This run uses the ASAP7 PDK with modified .lib files. The gates' delay, capacitance and power values were changed, so the results differ from those of the original ASAP7. The other PDK files (.lef, .gds, wire RC) are unchanged.

<file path="src/rtl/pc_stack_counter.sv">
`default_nettype none
// ============================================================================
//  Module   : pc_stack_counter
//  Purpose  : Registered program counter with jump, signed relative branch
//             and a LIFO return stack; sticky overflow/underflow flags.
//  Revision : 1.0  initial release
// ============================================================================
module pc_stack_counter #(
  parameter int unsigned      WIDTH     = 8,
  parameter int unsigned      DEPTH     = 4,
  parameter logic [WIDTH-1:0] RESET_VAL = '0
) (
  input  logic                       clk,
  input  logic                       rst_n,
  input  logic                       en,
  input  logic [2:0]                 op,
  input  logic [WIDTH-1:0]           din,
  input  logic                       oe,
  input  logic                       err_clr,
  output logic [WIDTH-1:0]           pc,
  output logic [WIDTH-1:0]           pc_oe,
  output logic [$clog2(DEPTH+1)-1:0] level,
  output logic                       full,
  output logic                       empty,
  output logic                       ovf,
  output logic                       unf
);

  localparam int LW    = $clog2(DEPTH + 1);
  // Stack index width; at least one bit so DEPTH=1 still has a legal index.
  localparam int IW    = (DEPTH > 1) ? $clog2(DEPTH) : 1;
  localparam int SLOTS = 1 << IW;

  localparam logic [2:0] c_op_hold   = 3'b000;
  localparam logic [2:0] c_op_inc    = 3'b001;
  localparam logic [2:0] c_op_jump   = 3'b010;
  localparam logic [2:0] c_op_branch = 3'b011;
  localparam logic [2:0] c_op_call   = 3'b100;
  localparam logic [2:0] c_op_ret    = 3'b101;

  logic [WIDTH-1:0] r_pc;
  logic [LW-1:0]    r_level;
  logic             r_ovf;
  logic             r_unf;
  logic [WIDTH-1:0] r_stack [SLOTS];

  logic [WIDTH-1:0] w_pc_next;
  logic [LW-1:0]    w_level_next;
  logic [WIDTH-1:0] w_pc_inc;
  logic [IW-1:0]    w_push_idx;
  logic [IW-1:0]    w_pop_idx;
  logic             w_push;
  logic             w_set_ovf;
  logic             w_set_unf;
  logic             w_full;
  logic             w_empty;

  assign w_full     = (r_level == LW'(DEPTH));
  assign w_empty    = (r_level == '0);
  assign w_pc_inc   = r_pc + WIDTH'(1);
  assign w_push_idx = IW'(r_level);
  assign w_pop_idx  = IW'(r_level) - IW'(1);

  // Decode the op into next PC, next level, push strobe and error events.
  // Branch offset needs no explicit sign extension: it has the PC's width,
  // so modulo-2^WIDTH addition of the raw bits is the signed add.
  always_comb begin
    w_pc_next    = r_pc;
    w_level_next = r_level;
    w_push       = 1'b0;
    w_set_ovf    = 1'b0;
    w_set_unf    = 1'b0;
    if (en) begin
      case (op)
        c_op_inc:    w_pc_next = w_pc_inc;
        c_op_jump:   w_pc_next = din;
        c_op_branch: w_pc_next = r_pc + din;
        c_op_call: begin
          if (w_full) begin
            w_set_ovf = 1'b1;
          end else begin
            w_push       = 1'b1;
            w_level_next = r_level + LW'(1);
            w_pc_next    = din;
          end
        end
        c_op_ret: begin
          if (w_empty) begin
            w_set_unf = 1'b1;
          end else begin
            w_level_next = r_level - LW'(1);
            w_pc_next    = r_stack[w_pop_idx];
          end
        end
        c_op_hold: w_pc_next = r_pc;
        default:   w_pc_next = r_pc;  // 110/111 behave as hold
      endcase
    end
  end

  // PC, level and sticky flags; a flag set on the same edge beats err_clr.
  always_ff @(posedge clk or negedge rst_n) begin
    if (!rst_n) begin
      r_pc    <= RESET_VAL;
      r_level <= '0;
      r_ovf   <= 1'b0;
      r_unf   <= 1'b0;
    end else begin
      r_pc    <= w_pc_next;
      r_level <= w_level_next;
      r_ovf   <= w_set_ovf | (r_ovf & ~err_clr);
      r_unf   <= w_set_unf | (r_unf & ~err_clr);
    end
  end

  // Return-stack storage; a push writes the return address at the slot
  // just above the current top.
  always_ff @(posedge clk or negedge rst_n) begin
    if (!rst_n) begin
      for (int i = 0; i < SLOTS; i++) begin
        r_stack[i] <= '0;
      end
    end else if (w_push) begin
      r_stack[w_push_idx] <= w_pc_inc;
    end
  end

  assign pc    = r_pc;
  assign pc_oe = {WIDTH{oe}};
  assign level = r_level;
  assign full  = w_full;
  assign empty = w_empty;
  assign ovf   = r_ovf;
  assign unf   = r_unf;

endmodule
`default_nettype wire

</file>
<file path="config.mk">
export PLATFORM = asap7
export DESIGN_NAME = pc_stack_counter
export DESIGN_NICKNAME = d
export VERILOG_FILES = /design/src/rtl/pc_stack_counter.sv
export SDC_FILE = /design/constraint.sdc
export NUM_CORES = 1
export LEC_CHECK = 0
export BUFFER_PORTS_ARGS = -buffer_cell BUFx2_ASAP7_75t_R
export CAP_MARGIN = 20
export CORE_AREA = 1.2 1.2 14 14.2
export CORNER = TC
export CTS_CLUSTER_DIAMETER = 40
export DETAILED_ROUTE_END_ITERATION = 12
export DIE_AREA = 0 0 15.2 15.4
export SLEW_MARGIN = 20
export SYNTH_ARGS = -nofsm -noshare
export SYNTH_HDL_FRONTEND = slang
export SYNTH_SLANG_ARGS = --single-unit
export TC_NLDM_LIB_FILES = /design/modified/asap7sc7p5t_AO_RVT_TT_nldm_211120.lib /design/modified/asap7sc7p5t_INVBUF_RVT_TT_nldm_220122.lib /design/modified/asap7sc7p5t_OA_RVT_TT_nldm_211120.lib /design/modified/asap7sc7p5t_SIMPLE_RVT_TT_nldm_211120.lib /design/modified/asap7sc7p5t_SEQ_RVT_TT_nldm_220123.lib
</file>
<file path="constraint.sdc">
# times in ps, capacitances in fF
create_clock -name clk -period 323 [get_ports clk]
set_clock_uncertainty 20 [all_clocks]
set_input_delay 32.3 -clock clk [delete_from_list [all_inputs] [get_ports clk]]
set_output_delay 32.3 -clock clk [all_outputs]
set_load 5 [all_outputs]
</file>
<file path="asap7_excerpts/config.mk">
# Excerpt of asap7/config.mk
# A value set with ?= is a default, which the design's own settings replace.
export DONT_USE_CELLS          = *x1p*_ASAP7* *xp*_ASAP7*
export DONT_USE_CELLS          += SDF* ICG*
export IO_PLACER_H             ?= M4
export IO_PLACER_V             ?= M5
export MIN_ROUTING_LAYER       ?= M2
export MIN_CLK_ROUTING_LAYER   ?= M4
export MAX_ROUTING_LAYER       ?= M7
</file>
<file path="asap7_excerpts/tech.lef">
# Excerpt of asap7/lef/asap7_tech_1x_201209.lef
LAYER M1
  TYPE ROUTING ;
  DIRECTION VERTICAL ;
  PITCH 0.036 ;
  WIDTH 0.018 ;
END M1
LAYER M2
  TYPE ROUTING ;
  DIRECTION HORIZONTAL ;
  WIDTH 0.018 ;
  PITCH 0.045 0.036 ;
END M2
LAYER M3
  TYPE ROUTING ;
  DIRECTION VERTICAL ;
  PITCH 0.036 ;
  WIDTH 0.018 ;
END M3
LAYER M4
  TYPE ROUTING ;
  DIRECTION HORIZONTAL ;
  PITCH 0.048 ;
  WIDTH 0.024 ;
END M4
LAYER M5
  TYPE ROUTING ;
  DIRECTION VERTICAL ;
  PITCH 0.048 ;
  WIDTH 0.024 ;
END M5
LAYER M6
  TYPE ROUTING ;
  DIRECTION HORIZONTAL ;
  PITCH 0.064 ;
  WIDTH 0.032 ;
END M6
LAYER M7
  TYPE ROUTING ;
  DIRECTION VERTICAL ;
  PITCH 0.064 ;
  WIDTH 0.032 ;
  TYPE ROUTING ;
  DIRECTION VERTICAL ;
END M7
# Excerpt of asap7/lef/asap7sc7p5t_28_R_1x_220121a.lef
SITE asap7sc7p5t
  CLASS CORE ;
  SIZE 0.054 BY 0.270 ;
END asap7sc7p5t
</file>
<file path="asap7_excerpts/setRC.tcl">
# Excerpt of asap7/setRC.tcl
# kohm/um and fF/um, for estimates until the routed wires are extracted.
set_layer_rc -layer M2 -resistance 4.62311E-02 -capacitance 1.84542E-01
set_layer_rc -layer M3 -resistance 3.63251E-02 -capacitance 1.53955E-01
set_layer_rc -layer M4 -resistance 2.03083E-02 -capacitance 1.89434E-01
set_layer_rc -layer M5 -resistance 1.93005E-02 -capacitance 1.71593E-01
set_layer_rc -layer M6 -resistance 1.18619E-02 -capacitance 1.76146E-01
set_layer_rc -layer M7 -resistance 1.25311E-02 -capacitance 1.47030E-01
set_wire_rc -signal -resistance 3.23151E-02 -capacitance 1.73323E-01
set_wire_rc -clock -resistance 5.13971E-02 -capacitance 1.44549E-01
</file>
<file path="asap7_excerpts/modified/cells.lib">
/* Modified .lib (not the original ASAP7 values) */
/* An excerpt, not the whole library; the values are the modified ones that the flow read. It holds,
   for a selection of cell families, the type with the most instances after synthesis of the first
   run. It also covers part of the worst setup path after layout of the first run. Some of that
   path's arcs have their delay table, with only the index points near the path's slews and loads.
   Further tables are examples, with their first few index points only. All files have the units and
   conditions of the first. Other cells, attributes and tables are omitted. */
/* /design/modified/asap7sc7p5t_AO_RVT_TT_nldm_211120.lib (modified) */
library (asap7sc7p5t_AO_RVT_TT_nldm_211120) {
  delay_model : table_lookup;
  capacitive_load_unit (1,ff);
  leakage_power_unit : "1pW";
  time_unit : "1ps";
  voltage_unit : "1V";
  nom_voltage : 0.7;
  lu_table_template (delay_template_7x7_x1) {
    variable_1 : input_net_transition;
    variable_2 : total_output_net_capacitance;
  }
  power_lut_template (power_template_7x7_x1) {
    variable_1 : input_transition_time;
    variable_2 : total_output_net_capacitance;
  }
  cell (AO21x1_ASAP7_75t_R) {
    area : 0.08748;
    leakage_power () {
      value : 154.093;
    }
    pin (Y) {
      direction : output;
      function : "(A1 * A2) + (B)";
      timing () {
        related_pin : "A1";
        timing_sense : positive_unate;
        timing_type : combinational;
        cell_rise (delay_template_7x7_x1) {
          index_1 ("5, 10");
          index_2 ("0.72, 1.44");
          values ( \
            "11.4434, 13.6894", \
            "12.2038, 14.4487" \
          );
        }
      }
      internal_power () {
        related_pin : "B";
        when : "(!A1 * !A2)";
        rise_power (power_template_7x7_x1) {
          index_1 ("5, 10");
          index_2 ("0.72, 1.44, 2.88");
          values ( \
            "0.102083, 0.106177, 0.109529", \
            "0.0978811, 0.101744, 0.10522" \
          );
        }
      }
    }
    pin (A1) {
      direction : input;
      capacitance : 0.567145;
    }
    pin (A2) {
      direction : input;
      capacitance : 0.58142;
    }
    pin (B) {
      direction : input;
      capacitance : 0.582152;
    }
  }
}
/* /design/modified/asap7sc7p5t_INVBUF_RVT_TT_nldm_220122.lib (modified) */
library (asap7sc7p5t_INVBUF_RVT_TT_nldm_211120) {
  lu_table_template (delay_template_7x7_x1) {
    variable_1 : input_net_transition;
    variable_2 : total_output_net_capacitance;
  }
  cell (BUFx2_ASAP7_75t_R) {
    area : 0.0729;
    leakage_power () {
      value : 105.048;
    }
    pin (Y) {
      direction : output;
      function : "A";
      timing () {
        related_pin : "A";
        timing_sense : positive_unate;
        timing_type : combinational;
        cell_rise (delay_template_7x7_x1) {
          index_1 ("40, 80");
          index_2 ("2.88, 5.76");
          values ( \
            "32.9024, 39.3503", \
            "40.7973, 47.2919" \
          );
        }
      }
    }
    pin (A) {
      direction : input;
      capacitance : 0.373995;
    }
  }
  cell (INVx1_ASAP7_75t_R) {
    area : 0.04374;
    leakage_power () {
      value : 38.8807;
    }
    pin (Y) {
      direction : output;
      function : "!A";
      timing () {
        related_pin : "A";
        timing_sense : negative_unate;
        timing_type : combinational;
        cell_rise (delay_template_7x7_x1) {
          index_1 ("20, 40, 80");
          index_2 ("5.76, 11.52");
          values ( \
            "28.238, 47.8864", \
            "34.7669, 54.3863", \
            "47.2581, 67.8193" \
          );
        }
      }
    }
    pin (A) {
      direction : input;
      capacitance : 0.421551;
    }
  }
}
/* /design/modified/asap7sc7p5t_OA_RVT_TT_nldm_211120.lib (modified) */
library (asap7sc7p5t_OA_RVT_TT_nldm_211120) {
  lu_table_template (delay_template_7x7_x1) {
    variable_1 : input_net_transition;
    variable_2 : total_output_net_capacitance;
  }
  power_lut_template (power_template_7x7_x1) {
    variable_1 : input_transition_time;
    variable_2 : total_output_net_capacitance;
  }
  cell (OA211x2_ASAP7_75t_R) {
    area : 0.11664;
    leakage_power () {
      value : 133.095;
    }
    pin (Y) {
      direction : output;
      function : "(A1 * B * C) + (A2 * B * C)";
      timing () {
        related_pin : "A1";
        timing_sense : positive_unate;
        timing_type : combinational;
        cell_rise (delay_template_7x7_x1) {
          index_1 ("5, 10, 20");
          index_2 ("1.44, 2.88");
          values ( \
            "20.3184, 23.5519", \
            "21.4066, 24.6443", \
            "23.7971, 27.023" \
          );
        }
      }
      internal_power () {
        related_pin : "C";
        when : "(!A1 * A2 * B)";
        rise_power (power_template_7x7_x1) {
          index_1 ("5, 10, 20");
          index_2 ("1.44, 2.88");
          values ( \
            "0.103997, 0.107413", \
            "0.102908, 0.106401", \
            "0.102132, 0.105357" \
          );
        }
      }
    }
    pin (A1) {
      direction : input;
      capacitance : 0.400235;
    }
    pin (A2) {
      direction : input;
      capacitance : 0.423865;
    }
    pin (B) {
      direction : input;
      capacitance : 0.322926;
    }
    pin (C) {
      direction : input;
      capacitance : 0.331652;
    }
  }
}
/* /design/modified/asap7sc7p5t_SIMPLE_RVT_TT_nldm_211120.lib (modified) */
library (asap7sc7p5t_SIMPLE_RVT_TT_nldm_211120) {
  lu_table_template (delay_template_7x7_x1) {
    variable_1 : input_net_transition;
    variable_2 : total_output_net_capacitance;
  }
  cell (AND2x2_ASAP7_75t_R) {
    area : 0.08748;
    leakage_power () {
      value : 178.245;
    }
    pin (Y) {
      direction : output;
      function : "(A * B)";
      timing () {
        related_pin : "A";
        timing_sense : positive_unate;
        timing_type : combinational;
        cell_rise (delay_template_7x7_x1) {
          index_1 ("5, 10, 20");
          index_2 ("1.44, 2.88");
          values ( \
            "17.6594, 20.9158", \
            "18.7602, 22.0068", \
            "20.8582, 24.0992" \
          );
        }
      }
    }
    pin (A) {
      direction : input;
      capacitance : 0.338328;
    }
    pin (B) {
      direction : input;
      capacitance : 0.368425;
    }
  }
  cell (MAJx2_ASAP7_75t_R) {
    area : 0.13122;
    leakage_power () {
      value : 232.036;
    }
    pin (Y) {
      direction : output;
      function : "(A * B) + (A * C) + (B * C)";
      timing () {
        related_pin : "A";
        timing_sense : positive_unate;
        timing_type : combinational;
        cell_rise (delay_template_7x7_x1) {
          index_1 ("5, 10");
          index_2 ("1.44, 2.88, 5.76");
          values ( \
            "20.28, 23.8787, 29.9889", \
            "21.6605, 25.252, 31.3619" \
          );
        }
      }
    }
    pin (A) {
      direction : input;
      capacitance : 0.394428;
    }
    pin (B) {
      direction : input;
      capacitance : 0.744289;
    }
    pin (C) {
      direction : input;
      capacitance : 0.632947;
    }
  }
  cell (NAND2x1_ASAP7_75t_R) {
    area : 0.08748;
    leakage_power () {
      value : 83.9367;
    }
    pin (Y) {
      direction : output;
      function : "(!A) + (!B)";
      timing () {
        related_pin : "A";
        timing_sense : negative_unate;
        timing_type : combinational;
        cell_rise (delay_template_7x7_x1) {
          index_1 ("5, 10");
          index_2 ("0.72, 1.44");
          values ( \
            "11.5186, 14.8088", \
            "13.4227, 16.8209" \
          );
        }
      }
    }
    pin (A) {
      direction : input;
      capacitance : 0.802048;
    }
    pin (B) {
      direction : input;
      capacitance : 0.802168;
    }
  }
  cell (NOR2x1_ASAP7_75t_R) {
    area : 0.08748;
    leakage_power () {
      value : 51.6996;
    }
    pin (Y) {
      direction : output;
      function : "(!A * !B)";
      timing () {
        related_pin : "A";
        timing_sense : negative_unate;
        timing_type : combinational;
        cell_rise (delay_template_7x7_x1) {
          index_1 ("5, 10");
          index_2 ("0.72, 1.44");
          values ( \
            "11.0154, 14.3454", \
            "12.8, 16.1562" \
          );
        }
      }
    }
    pin (A) {
      direction : input;
      capacitance : 0.720979;
    }
    pin (B) {
      direction : input;
      capacitance : 0.73237;
    }
  }
  cell (OR2x2_ASAP7_75t_R) {
    area : 0.08748;
    leakage_power () {
      value : 186.231;
    }
    pin (Y) {
      direction : output;
      function : "(A) + (B)";
      timing () {
        related_pin : "A";
        timing_sense : positive_unate;
        timing_type : combinational;
        cell_rise (delay_template_7x7_x1) {
          index_1 ("5, 10, 20");
          index_2 ("1.44, 2.88");
          values ( \
            "13.6438, 16.1316", \
            "14.9447, 17.4443", \
            "17.4279, 19.8952" \
          );
        }
      }
    }
    pin (A) {
      direction : input;
      capacitance : 0.364836;
    }
    pin (B) {
      direction : input;
      capacitance : 0.37495;
    }
  }
  cell (TIEHIx1_ASAP7_75t_R) {
    area : 0.04374;
    leakage_power () {
      value : 0.955748;
    }
    pin (H) {
      direction : output;
      function : "1";
    }
  }
  cell (XNOR2x2_ASAP7_75t_R) {
    area : 0.16038;
    leakage_power () {
      value : 253.095;
    }
    pin (Y) {
      direction : output;
      function : "(A * B) + (!A * !B)";
      timing () {
        related_pin : "A";
        timing_sense : positive_unate;
        timing_type : combinational;
        when : "B";
        cell_rise (delay_template_7x7_x1) {
          index_1 ("5, 10, 20");
          index_2 ("1.44, 2.88, 5.76");
          values ( \
            "20.5566, 24.0258, 29.9835", \
            "21.6404, 25.1092, 31.0681", \
            "23.7508, 27.2081, 33.1448" \
          );
        }
      }
    }
    pin (A) {
      direction : input;
      capacitance : 0.719765;
    }
    pin (B) {
      direction : input;
      capacitance : 0.695858;
    }
  }
}
/* /design/modified/asap7sc7p5t_SEQ_RVT_TT_nldm_220123.lib (modified) */
library (asap7sc7p5t_SEQ_RVT_TT_nldm_220123) {
  lu_table_template (delay_template_7x7) {
    variable_1 : input_net_transition;
    variable_2 : total_output_net_capacitance;
  }
  power_lut_template (passive_power_template_7x1) {
    variable_1 : input_transition_time;
  }
  cell (DFFASRHQNx1_ASAP7_75t_R) {
    area : 0.37908;
    leakage_power () {
      value : 343.38;
    }
    pin (QN) {
      direction : output;
      function : "IQN";
      timing () {
        related_pin : "CLK";
        timing_sense : non_unate;
        timing_type : rising_edge;
        cell_fall (delay_template_7x7) {
          index_1 ("10, 20, 40, 80");
          index_2 ("5.76, 11.52");
          values ( \
            "61.7809, 77.9955", \
            "64.3033, 80.5192", \
            "68.5571, 84.7845", \
            "74.7254, 90.9555" \
          );
        }
      }
    }
    pin (CLK) {
      direction : input;
      capacitance : 0.370319;
      internal_power () {
        when : "(!D * !RESETN * !SETN * !QN)";
        rise_power (passive_power_template_7x1) {
          index_1 ("5, 10");
          values ( \
            "0.259004, 0.256185" \
          );
        }
      }
    }
    pin (D) {
      direction : input;
      capacitance : 0.449343;
    }
    pin (RESETN) {
      direction : input;
      capacitance : 0.591832;
    }
    pin (SETN) {
      direction : input;
      capacitance : 0.86356;
    }
    ff (IQN,IQNN) {
      clear : "!SETN";
      clocked_on : "CLK";
      next_state : "!D";
      preset : "!RESETN";
    }
  }
}
</file>
(results with the modified .lib)
* After elaboration in Yosys (flattened, before gate mapping)
Index checks and enable logic that the tools add are counted.
** Word-level totals
- Bits in read-only memories :: 0
- Bits in writable memories :: 0
- Logic and storage cells :: 58
- Input port bits :: 16
- Bits in latches :: 0
- Output and inout port bits :: 23
- Memories kept :: 0
- Bits in registers :: 45
** Operators by class
- Multiplexer cells :: 21
- $lt $le $gt $ge :: 3
- $mul :: 0
- Equality and inequality tests :: 8
- Divide/modulo/power cells :: 0
- Reductions and logical operators :: 6
- $add $sub $neg :: 5
- Shifts and indexed selects :: 0
- Bitwise logic cells :: 7
** Operator list (number)
- $mux 8 :: 5
- $pmux 8 s5 :: 1
- $bwmux 32 :: 1
- $bmux 8 s2 :: 1
- $demux 8 s2 :: 1
- $eq 3x3->1 const B :: 3
- $mux 1 :: 9
- $add 8x1->8 const B :: 1
- $add 8x8->8 :: 1
- $reduce_and 4->1 :: 2
- $eq 3x2->1 const B :: 2
- $ge 3x3->1 const B :: 2
- $mux 3 :: 2
- $not 2->3 :: 2
- $pmux 3 s2 :: 1
- $reduce_bool 5->1 :: 1
- $ne 2x2->1 const B :: 2
- $add 3x1->3 const B :: 1
- $eq 3x1->1 const B :: 1
- $logic_not 3->1 :: 1
- $lt 3x1->1 const B :: 1
- $sub 3x1->3 const B :: 1
- $and 1x1->1 :: 2
- $or 1x1->1 :: 2
- other kinds (4) :: 4

* Depth between registers and ports, before layout
Gate-level depths: netlist of the first run.
- Word-level depth :: 7
- Depth in mapped cells :: 10
- Gate-level depth less buffers :: 10

* Least setup slack after synthesis of the first run
OpenSTA, ideal clock, no wires.
- Path type :: register -> register
- Start point :: register r_pc[0] (netlist: pc[0])
- End point :: register r_pc[6] (netlist: pc[6])
- Data required time :: 281.5 ps
- Cell stages (with the launch flop) :: 11
- Library setup time :: 21.5 ps
- Path buffers :: 0
- Clock period less this slack :: 294.4 ps
- Slack :: 28.6 ps
- Data arrival time :: 252.9 ps
- Path through :: DFFASRHQNx1 INVx1 AND2x2 FAx1 INVx1 MAJx2 AO221x1 OA211x2 XNOR2x2 AO32x1 OAI22x1
** On the way
- Word-level cells in the longest chain between the ends :: 2
- Elaborated cells on any way between the ends :: 3
- Classes of those cells :: add/sub (2); mux (1)
** RTL lines
- start: declaration :: RTL line 41 : logic [WIDTH-1:0] r_pc;
- start signal: assignment :: RTL line 109 : r_pc <= w_pc_next;
- $add 8x8->8 or $add 8x1->8 (tied branches) :: RTL line 77, 60
- $pmux 8 s5 (*) :: RTL line 74 : case (op)
Every way passes the cells marked *; elsewhere a longest branch is shown, timed or not.
A chain may end at the register's enable or synchronous reset.

* Worst setup path after layout of the first run
- Start point :: register r_level[0] (netlist: level[0])
- End point :: output port level[0]
** RTL lines
- start: declaration :: RTL line 42 : logic [LW-1:0] r_level;
- start signal: assignment :: RTL line 110 : r_level <= w_level_next;
- end: declaration :: RTL line 22 : output logic [$clog2(DEPTH+1)-1:0] level,
No word-level cell between the ends.

* The excerpt's cells in the synthesized netlist of the first run
** Instances and area
- AO21x1 :: number 46, area of all instances 4.024 µm²
- DFFASRHQNx1 :: number 45, area of all instances 17.059 µm²
- INVx1 :: number 36, area of all instances 1.575 µm²
- NAND2x1 :: number 25, area of all instances 2.187 µm²
- AND2x2 :: number 23, area of all instances 2.012 µm²
- OA211x2 :: number 22, area of all instances 2.566 µm²
- BUFx2 :: number 22, area of all instances 1.604 µm²
- NOR2x1 :: number 18, area of all instances 1.575 µm²
- XNOR2x2 :: number 13, area of all instances 2.085 µm²
- OR2x2 :: number 12, area of all instances 1.050 µm²
- MAJx2 :: number 4, area of all instances 0.525 µm²
- TIEHIx1 :: number 1, area of all instances 0.044 µm²
- other types (24) :: number 105, area of all instances 11.999 µm²
- all cells :: number 372, area of all instances 48.304 µm²

* Worst setup path after layout of the first run, arc by arc
Extracted parasitics: loads include the wires, and delays are computed at the effective capacitance, not at the whole load.
** Start of the path
- Path type :: register -> output
- Launch clock arrival :: 59.0 ps
** Arc by arc
- DFFASRHQNx1 :: pins CLK->QN, transitions rise->fall, wire delay to the input 0.0 ps, slew at the input 26.1 ps, load 11.42 fF, cell delay 79.4 ps
- INVx1 :: pins A->Y, transitions fall->rise, wire delay to the input 4.5 ps, slew at the input 75.2 ps, load 6.20 fF, cell delay 47.0 ps
- BUFx2 :: pins A->Y, transitions rise->rise, wire delay to the input 0.2 ps, slew at the input 60.5 ps, load 5.67 fF, cell delay 42.6 ps
** At the end point
- Data arrival time :: 233.8 ps
- Data required time :: 270.7 ps
- Slack :: 36.9 ps

(results with the modified .lib)
==> results of run 1 <==
-- worst register-to-register path, delay by kind of cell (launching register included) --
family | cells | stage delay [ps]
compound gates | 4 | 76
xor+xnor | 1 | 24
fa+ha+maj | 2 | 51
buf+inv | 2 | 30
flops | 1 | 47
simple gates | 1 | 24
-- repair_timing --
item | CTS | global route
hold endpoints to repair | 9 | 0
hold buffers | 7 | 0
resized for setup | 0 | 0
-- worst paths after layout --
| path | from | end | slack (ps) | depth (start not counted) |
|---|---|---|---|---|
| min reg2reg | ovf | ovf | 28 | 2 |
| max | level[0] | level[0] | 37 | 2 |
| min in group asynchronous | rst_n | r_stack[0] | 11 | 2 |
| max in group asynchronous | rst_n | r_stack[28] | 232 | 2 |
| min | din[2] | pc[2] | 3 | 4 |
| max reg2reg | pc[0] | pc[6] | 37 | 10 |
-- layout by cell type (no fill, tap or decap), types with 2 or more instances in the layout --
master and n:
AOI221x1 2, AND2x2 23, AO21x1 46, OR4x1 3, AND3x1 12, MAJx2 4
TIEHIx1 45, AOI21x1 2, OA211x2 22, AO221x1 6, AO32x1 4, DFFASRHQNx1 45
AO22x1 5, BUFx2 36, XOR2x2 4, AND4x1 2, OAI22x1 2, OAI21x1 9
BUFx6f 6, INVx2 2, BUFx4 5, OR2x2 12, INVx1 36, NAND2x1 25
OA21x2 21, OR3x1 10, NOR2x1 18, XNOR2x2 13
-- power breakdown --
group	internal (mW)	switching [mW]
registers	0.244	0.0456
logic	0.170	0.188
clock network	0.0354	0.0487
-- routing by layer --
| layer | routed length [µm] | up-vias |
|---|---|---|
| M6 | 0 | 0 |
| M3 | 508 | 156 |
| M4 | 77 | 30 |
| M7 | 0 | - |
| M1 | - | 1324 |
| M2 | 414 | 2015 |
| M5 | 22 | 0 |
-- metrics by stage --
step | util (%) | hold WS [ps]
2_1_floorplan | - | -3.57
4_1_cts | 33.4 | 0.0498
5_1_grt | 33.4 | 1.01
6_report | 33.4 | 2.70
3_5_place_dp | 32.6 | 27.9
3_3_place_gp | 32.6 | 27.1
-- area by class of cell --
cell class	count	area (µm²)
Multi-Input combinational cell	251	26.2
Inverter	39	1.76
Tie cell	45	1.97
Clock buffer	6	0.627
Fill cell	786	108
Sequential cell	45	17.1
Tap cell	94	2.74
Timing Repair Buffer	42	3.50
Clock inverter	2	0.190
-- logic make-up (layout without fill, tap and decap cells) --
group | count (synthesis) | in the layout
buffers and inverters | 75 | 89
adder cells (fa/ha/maj) | 5 | 5
AO/OA/AOI/OAI | 121 | 121
XOR/XNOR | 17 | 17
AND/OR/NAND/NOR | 108 | 108
other | 1 | 45
flip-flops | 45 | 45
-- state kept, by name, indices dropped and copies added, names as in the netlist --
register,flops
pc,8
unf,1
r_stack,32
ovf,1
level,3
-- cells in the mapped netlist, types with 10 or more instances --
| cell | instances | area [µm²] |
|---|---|---|
| XNOR2x2 | 13 | 2.08 |
| AND2x2 | 23 | 2.01 |
| OR3x1 | 10 | 0.875 |
| OA211x2 | 22 | 2.57 |
| BUFx2 | 22 | 1.60 |
| NOR2x1 | 18 | 1.57 |
| DFFASRHQNx1 | 45 | 17.1 |
| OA21x2 | 21 | 2.14 |
| NAND2x1 | 25 | 2.19 |
| AO21x1 | 46 | 4.02 |
| OR2x2 | 12 | 1.05 |
| AND3x1 | 12 | 1.05 |
| INVx1 | 36 | 1.57 |
==> flow_summary.json, run 1 <==
{
  "core_area_um2": 162,
  "crit_chain": "INVx1 -> BUFx2",
  "cp-start-kind": "register",
  "cpPeakStageDelay_ps": 79,
  "dieArea_um2": 234,
  "drv_slew": 0,
  "final_cell_area_um2": 54.0,
  "cp.arrival_ps": 234,
  "io_pins": 39,
  "core.rowCount": 47,
  "cp.required_ps": 271,
  "fin_nets": 446,
  "htree_levels": 2,
  "synth-simple-area-share_pct": 20.0,
  "drt-total-wl_um": 1020,
  "top_usage_layer": "M2",
  "dp.cells": 509,
  "fin_crit_sh_pct": 88.6,
  "path_class": "register to output port",
  "numCtsBuffers": 5,
  "drc_errors": 0,
  "ys_seq_area_share_pct": 35.3,
  "synth_xor_area_share_pct": 5.64,
  "synth_comb_area_leader": "compound AO/OA/AOI/OAI gates",
  "synth_compound_area_share_pct": 27.0,
  "syn_inst": 372,
  "synth_area_um2": 48.3,
  "period_minus_slack_ps": 286,
  "outcome": "completed",
  "tightest_slew_ps": 194,
  "power_uw": 731,
  "start_util_pct": 29.9,
  "maxSlewHeadroom_pct": 39.3,
  "via_per_inst": 6.73,
  "io_buffers": 29,
  "worst-path-max-fanout": 18,
  "hold_class": "primary input to register",
  "drive_gt1_share_pct": 36.0,
  "drt-initial-drc-count": 84,
  "yosys_most_used_dff": "DFFASRHQNx1",
  "synth.distinct_cells": 36,
  "clock-sinks": 45,
  "wire_per_inst_um": 1.95,
  "die_w_um": 15.2,
  "syn_to_final_growth_pct": 11.8,
  "ys_warn_count": 1,
  "finalHoldViolCount": 0,
  "timing.setup.tns_ps": 0,
  "grtUsagem3_pct": 10.6,
  "critical_path_buf_inv_count": 2,
  "grt_max_degree": 46,
  "place_congestion": 0.550,
  "rsz0062_at_grt": "false",
  "overflow": 0,
  "p_per_area_nw_per_um2": 13500,
  "leakagePower_nw": 37.8,
  "cts_tree": "built",
  "max_freq_mhz": 3490,
  "peakVddDrop_uv": 2270,
  "dpl_cell_area_um2": 52.7,
  "clock_path_buffers": 2,
  "clkLatencyLatePin_ps": 59,
  "cap_violations": 0,
  "synth.avg_cell_area_um2": 0.130,
  "synthArstFlopShare_pct": 100,
  "path_clk_slew_ps": 26,
  "dp_hpwl_um": 749,
  "synthAdderAreaFrac_pct": 1.51,
  "grtUsageTotal_pct": 5.28,
  "use_m2_pct": 12.4,
  "pre_cts_ws_ps": 37.5,
  "use_m4_pct": 1.30,
  "firstDrtPassIters": 4,
  "vias": 3525,
  "grt_pass1_wl_um": 1620,
  "cts_setup_buffers": 0,
  "detail-route-antenna-nets": 0,
  "cp-end-kind": "output port",
  "critPathTopFamily": "buffers and inverters",
  "final.setup.worst_slack_ps": 36.9,
  "die_h_um": 15.4,
  "n_antenna_cell": 0,
  "cts_root_buffer": "BUFx4",
  "setup_viol": 0,
  "ys_seq_elements": 45,
  "grt_pass1_vias": 3161,
  "cpMaxStageDelayCell": "DFFASRHQNx1",
  "fin_cells": 524
}
No activity file was read; power rests on OpenSTA's default activity.
==> inputs of run 2 (changes only) <==
--- a/config.mk
+++ b/config.mk
@@ -5,13 +5,14 @@
 export SDC_FILE = /design/constraint.sdc
 export NUM_CORES = 1
 export LEC_CHECK = 0
-export BUFFER_PORTS_ARGS = -buffer_cell BUFx2_ASAP7_75t_R
 export CAP_MARGIN = 20
 export CORE_AREA = 1.2 1.2 14 14.2
 export CORNER = TC
 export CTS_CLUSTER_DIAMETER = 40
 export DETAILED_ROUTE_END_ITERATION = 12
 export DIE_AREA = 0 0 15.2 15.4
+export DONT_BUFFER_PORTS = 1
+export RECOVER_POWER = 100
 export SLEW_MARGIN = 20
 export SYNTH_ARGS = -nofsm -noshare
 export SYNTH_HDL_FRONTEND = slang
(results with the modified .lib)
==> run 2 against run 1 <==
Register-to-register slack worse by 20 ps. Utilization down 0.62 points. Via count is 0.60% lower. Flip-flop and latch count is the same. Die area unchanged. Power decreased by 1.3%. Wire length increased by 3.9%.
==> flow_summary.json, run 2 (synthesized netlist as in run 1, its figures left out) <==
{
  "outcome": "completed",
  "vias": 3504,
  "seq_power_share_pct": 40.2,
  "tightest_slew_ps": 196,
  "reg2reg_from": "level[1]",
  "dp_hpwl_um": 745,
  "io_pins": 39,
  "place_congestion": 0.547,
  "drv_slew": 0,
  "largest_reg_flops": 32,
  "detail-route-antenna-nets": 0,
  "dpl_cell_area_um2": 51.0,
  "grtUsagem3_pct": 10.6,
  "m4WireLength_um": 98,
  "leakagePower_nw": 36.7,
  "top_usage_layer": "M2",
  "max_freq_mhz": 3270,
  "clkLatencyLatePin_ps": 59,
  "io_buffers": 0,
  "grtUsageTotal_pct": 5.51,
  "fin_crit_sh_pct": 94.8,
  "top_register": "r_stack",
  "syn_to_final_growth_pct": 9.75,
  "fin_nets": 437,
  "path_class": "register to register",
  "clock-sinks": 45,
  "p_int_uw": 443,
  "swShare_pct": 38.6,
  "drive_gt1_share_pct": 34.0,
  "cp-start-kind": "register",
  "core_area_um2": 162,
  "grt_pass1_wl_um": 1670,
  "p_sw_uw": 278,
  "die_h_um": 15.4,
  "cp.arrival_ps": 333,
  "layout_common_cells": "46 x AO21x1, 45 x DFFASRHQNx1, 45 x TIEHIx1",
  "final_cell_area_um2": 53.0,
  "p_clk_share_pct": 11.3,
  "drc_errors": 0,
  "via_per_inst": 6.80,
  "cap_violations": 0,
  "cp-end-kind": "register",
  "p_per_area_nw_per_um2": 13600,
  "timing.setup.tns_ps": 0,
  "path_clk_slew_ps": 26,
  "fillCellCount": 778,
  "drt-total-wl_um": 1060,
  "maxSlewHeadroom_pct": 38.6,
  "dieArea_um2": 234,
  "finalHoldViolCount": 0,
  "grt_max_degree": 46,
  "combPwrFrac_pct": 48.5,
  "use_m2_pct": 13.2,
  "worst-path-max-fanout": 21,
  "dp.cells": 483,
  "die_w_um": 15.2,
  "numCtsBuffers": 5,
  "fin_cells": 515,
  "setup_viol": 0,
  "cp.required_ps": 350,
  "n_antenna_cell": 0,
  "wl_m2_um": 437,
  "cts_root_buffer": "BUFx4",
  "overflow": 0,
  "whs_ps": 2.89,
  "firstDrtPassIters": 4,
  "clock_path_buffers": 2,
  "use_m4_pct": 2.03,
  "htree_levels": 2,
  "dr_wl_m3_um": 504,
  "cts_tree": "built",
  "hold_class": "primary input to register",
  "core.rowCount": 47,
  "cts.repair.resized": 0,
  "wire_per_inst_um": 2.06,
  "grt_pass1_vias": 3061,
  "start_util_pct": 29.9,
  "critPathLaunch": "level[1]",
  "final_common_cell": "AO21x1",
  "min-delay-start": "op[1]",
  "drt-initial-drc-count": 92,
  "period_minus_slack_ps": 306,
  "rsz0062_at_grt": "false",
  "peakVddDrop_uv": 2820
}
[run 2: critical path, stage by stage, from the launching register on]
cell and delay (ps):
DFFASRHQNx1 86, BUFx6f 42, NAND2x1 12, OA211x2 22, OAI21x1 8, OA211x2 29
OA222x2 22, BUFx2 20, OAI22x1 8, BUFx2 21
[run 2: area by class of cell]
| class | count | area (µm²) | share of cell area, % |
|---|---|---|---|
| Multi-Input combinational cell | 251 | 26.1 | 49.3 |
| Sequential cell | 45 | 17.1 | 32.2 |
| Tap cell | 94 | 2.74 | 5.17 |
| Timing Repair Buffer | 33 | 2.62 | 4.95 |
| Tie cell | 45 | 1.97 | 3.71 |
| Inverter | 39 | 1.72 | 3.25 |
| Clock buffer | 6 | 0.583 | 1.10 |
| Clock inverter | 2 | 0.204 | 0.385 |
[run 2: stage by stage]
stage,setup slack [ps],power [mW],utilization [%]
after floorplan,28.6,0.606,-
after global placement,47.5,0.636,31.5
after detailed placement,44.4,0.638,31.5
after CTS,9.01,0.733,33.0
after global routing,6.03,0.754,32.8
final,16.8,0.722,32.8
[run 2: routing by layer]
layer / part of all wire [%] / up-vias
M7: 0 / -
M6: 0 / 0
M4: 9.2 / 30
M3: 47 / 181
M1: - / 1306
M2: 41 / 1987
M5: 2.0 / 0
[run 2: timing repair]
item                                   4_1_cts  5_1_grt
endpoints found under the hold margin       62        5
setup buffers                                0        0
hold buffers                                21        4
setup endpoints to repair                    0        1
[run 2: final timing paths]
check                                   end  slack (ps)  depth (start not counted)
min in group asynchronous             pc[0]           7                          2
worst min-delay path                  pc[1]           3                          4
worst max-delay path                  pc[3]          17                          9
worst max register to register        pc[3]          17                          9
max in group asynchronous       r_stack[23]         234                          2
worst min register to register  r_stack[15]          29                          2
[run 2: power by group through the flow]
stage	Sequential, mW	Clock [mW]	Combinational [mW]
finish	0.290	0.0814	0.350
global route	0.294	0.0882	0.371
CTS	0.291	0.0837	0.359
detailed placement	0.296	0	0.343
global placement	0.296	0	0.340
floorplan	0.280	0	0.325
==> inputs of run 3 (changes only) <==
==> constraint.sdc (replaced) <==
# times in ps, capacitances in fF
create_clock -name clk -period 340 [get_ports clk]
set_clock_uncertainty 20 [all_clocks]
set_input_delay 34 -clock clk [delete_from_list [all_inputs] [get_ports clk]]
set_output_delay 34 -clock clk [all_outputs]
set_load 5 [all_outputs]
(results with the modified .lib)
==> run 3 against run 2 <==
Combinational power is 5% lower. Die area stayed put. Non-clock buffer count is 2 lower. Worst hold slack better by 0.83 ps. Worst setup slack better by 4.7 ps. Cell count is 0.39% lower. Flip-flop and latch count stayed put. Power is 4.7% lower. Count of clock-buffer cells in the layout stayed put. Critical path type unchanged. Critical endpoint unchanged.
==> flow_summary.json, run 3 (synthesized netlist as in run 1, its figures left out) <==
{
  "r2r_slack_ps": 22,
  "largest_reg_flops": 32,
  "min-delay-start": "op[1]",
  "cpMaxStageDelayCell": "DFFASRHQNx1",
  "cp-start-kind": "register",
  "path_clk_slew_ps": 26,
  "p_int_uw": 422,
  "grtUsageTotal_pct": 5.65,
  "r2r_end": "pc[3]",
  "max_freq_mhz": 3140,
  "io_buffers": 0,
  "leakagePower_nw": 36.5,
  "start_util_pct": 29.9,
  "period_minus_slack_ps": 318,
  "final_common_cell": "AO21x1",
  "finalHoldViolCount": 0,
  "cap_violations": 0,
  "maxSlewHeadroom_pct": 39.2,
  "peakVddDrop_uv": 2640,
  "min_path_cells": 5,
  "final.setup.worst_slack_ps": 21.5,
  "via_per_inst": 6.98,
  "seq_power_share_pct": 39.9,
  "timing.setup.tns_ps": 0,
  "m4WireLength_um": 112,
  "utilization_pct": 32.7,
  "wl_m2_um": 424,
  "swShare_pct": 38.7,
  "clock_path_buffers": 2,
  "grt_pass1_vias": 3191,
  "drt-total-wl_um": 1080,
  "layout_common_cells": "46 x AO21x1, 45 x DFFASRHQNx1, 45 x TIEHIx1",
  "drv_slew": 0,
  "worstRegToRegCells": 8,
  "htree_levels": 2,
  "cts.repair.resized": 0,
  "drt-initial-drc-count": 107,
  "cp-end-kind": "register",
  "crit_chain": "INVx1 -> OA211x2 -> OAI21x1 -> OA211x2 -> OA222x2 -> BUFx2 -> OAI22x1 -> BUFx2",
  "numCtsBuffers": 5,
  "top_register": "r_stack",
  "detail-route-antenna-nets": 0,
  "worst-path-max-fanout": 18,
  "use_m4_pct": 1.88,
  "fin_crit_sh_pct": 93.7,
  "dr_wl_m3_um": 525,
  "tightest_slew_ps": 195,
  "fillCellCount": 782,
  "use_m2_pct": 13.8,
  "cp.required_ps": 377,
  "core.rowCount": 47,
  "p_sw_uw": 266,
  "cts_tree": "built",
  "dp_hpwl_um": 743,
  "firstDrtPassIters": 4,
  "die_w_um": 15.2,
  "drive_gt1_share_pct": 33.4,
  "grt_pass1_wl_um": 1720,
  "path_class": "register to register",
  "fin_nets": 435,
  "die_h_um": 15.4,
  "clkLatencyLatePin_ps": 59,
  "hold_class": "primary input to register",
  "grtUsagem3_pct": 10.8,
  "outcome": "completed",
  "syn_to_final_growth_pct": 9.33,
  "pre_cts_ws_ps": 36.8,
  "cp.arrival_ps": 356,
  "drc_errors": 0,
  "power_uw": 687,
  "vias": 3579,
  "p_per_area_nw_per_um2": 13000,
  "top_usage_layer": "M2",
  "core_area_um2": 162,
  "rsz0062_at_grt": "false",
  "place_congestion": 0.540,
  "overflow": 0,
  "setup_viol": 0,
  "cpPeakStageDelay_ps": 79,
  "cts_root_buffer": "BUFx4",
  "reg2reg_from": "level[0]",
  "wire_per_inst_um": 2.11,
  "combPwrFrac_pct": 48.4,
  "p_clk_share_pct": 11.7,
  "grt_max_degree": 46,
  "n_antenna_cell": 0,
  "dieArea_um2": 234,
  "worstHoldEndpoint": "pc[2]",
  "io_pins": 39,
  "clock-sinks": 45
}
run 3: cell types whose count changed in the layout (fill, tap and decap cells not counted), sizes merged:
cell	previous run	this run
BUF	39	37
run 3: power by group through the flow:
stage          logic, mW  registers, mW  clock network (mW)
6_report           0.333          0.275              0.0803
5_1_grt            0.354          0.279              0.0867
4_1_cts            0.340          0.275              0.0824
3_5_place_dp       0.324          0.280                   0
3_3_place_gp       0.322          0.278                   0
2_1_floorplan      0.309          0.266                   0
run 3: worst max-delay path by stage:
| stage | startpoint | endpoint | cells past startpoint |
|---|---|---|---|
| after floorplan | pc[0] | pc[6] | 10 |
| after CTS | level[0] | pc[3] | 8 |
| final | level[0] | pc[3] | 8 |
| after global routing | level[0] | pc[3] | 8 |
| after detailed placement | level[0] | pc[4] | 7 |
| after global placement | level[0] | pc[4] | 7 |
run 3: final cells by class:
type | instances | area (µm²) | share of cell area (%)
clock buffers | 6 | 0.627 | 1.19
clock inverters | 2 | 0.190 | 0.359
inverters | 39 | 1.71 | 3.23
multi-input cells | 251 | 26.1 | 49.4
flip-flops and latches | 45 | 17.1 | 32.3
well taps | 94 | 2.74 | 5.19
tie cells | 45 | 1.97 | 3.73
repair buffers | 31 | 2.41 | 4.56
run 3: metrics by stage:
step	area, µm²	cells	hold slack [ps]
global route	52.8	513	1.71
finish	52.8	513	3.72
floorplan	50.2	416	-1.87
CTS	53.2	512	0.900
global placement	50.7	481	-0.505
detailed placement	50.7	481	-0.530
run 3: critical path: cells and delay by family (launching register included):
family | cells | cell delay [ps]
compound gates | 5 | 114
buf+inv | 3 | 100
flops | 1 | 79
run 3: timing repair:
item                                    4_1_cts  5_1_grt
endpoints found under the hold margin        62        1
setup buffers                                 0        0
endpoints found under the setup margin        0        0
hold buffers                                 23        1
run 3: layer usage:
| layer | part of all wire [%] | vias to the layer above |
|---|---|---|
| M4 | 10 | 31 |
| M5 | 1.9 | 0 |
| M1 | - | 1302 |
| M6 | 0 | 0 |
| M2 | 39 | 2044 |
| M7 | 0 | - |
| M3 | 48 | 202 |
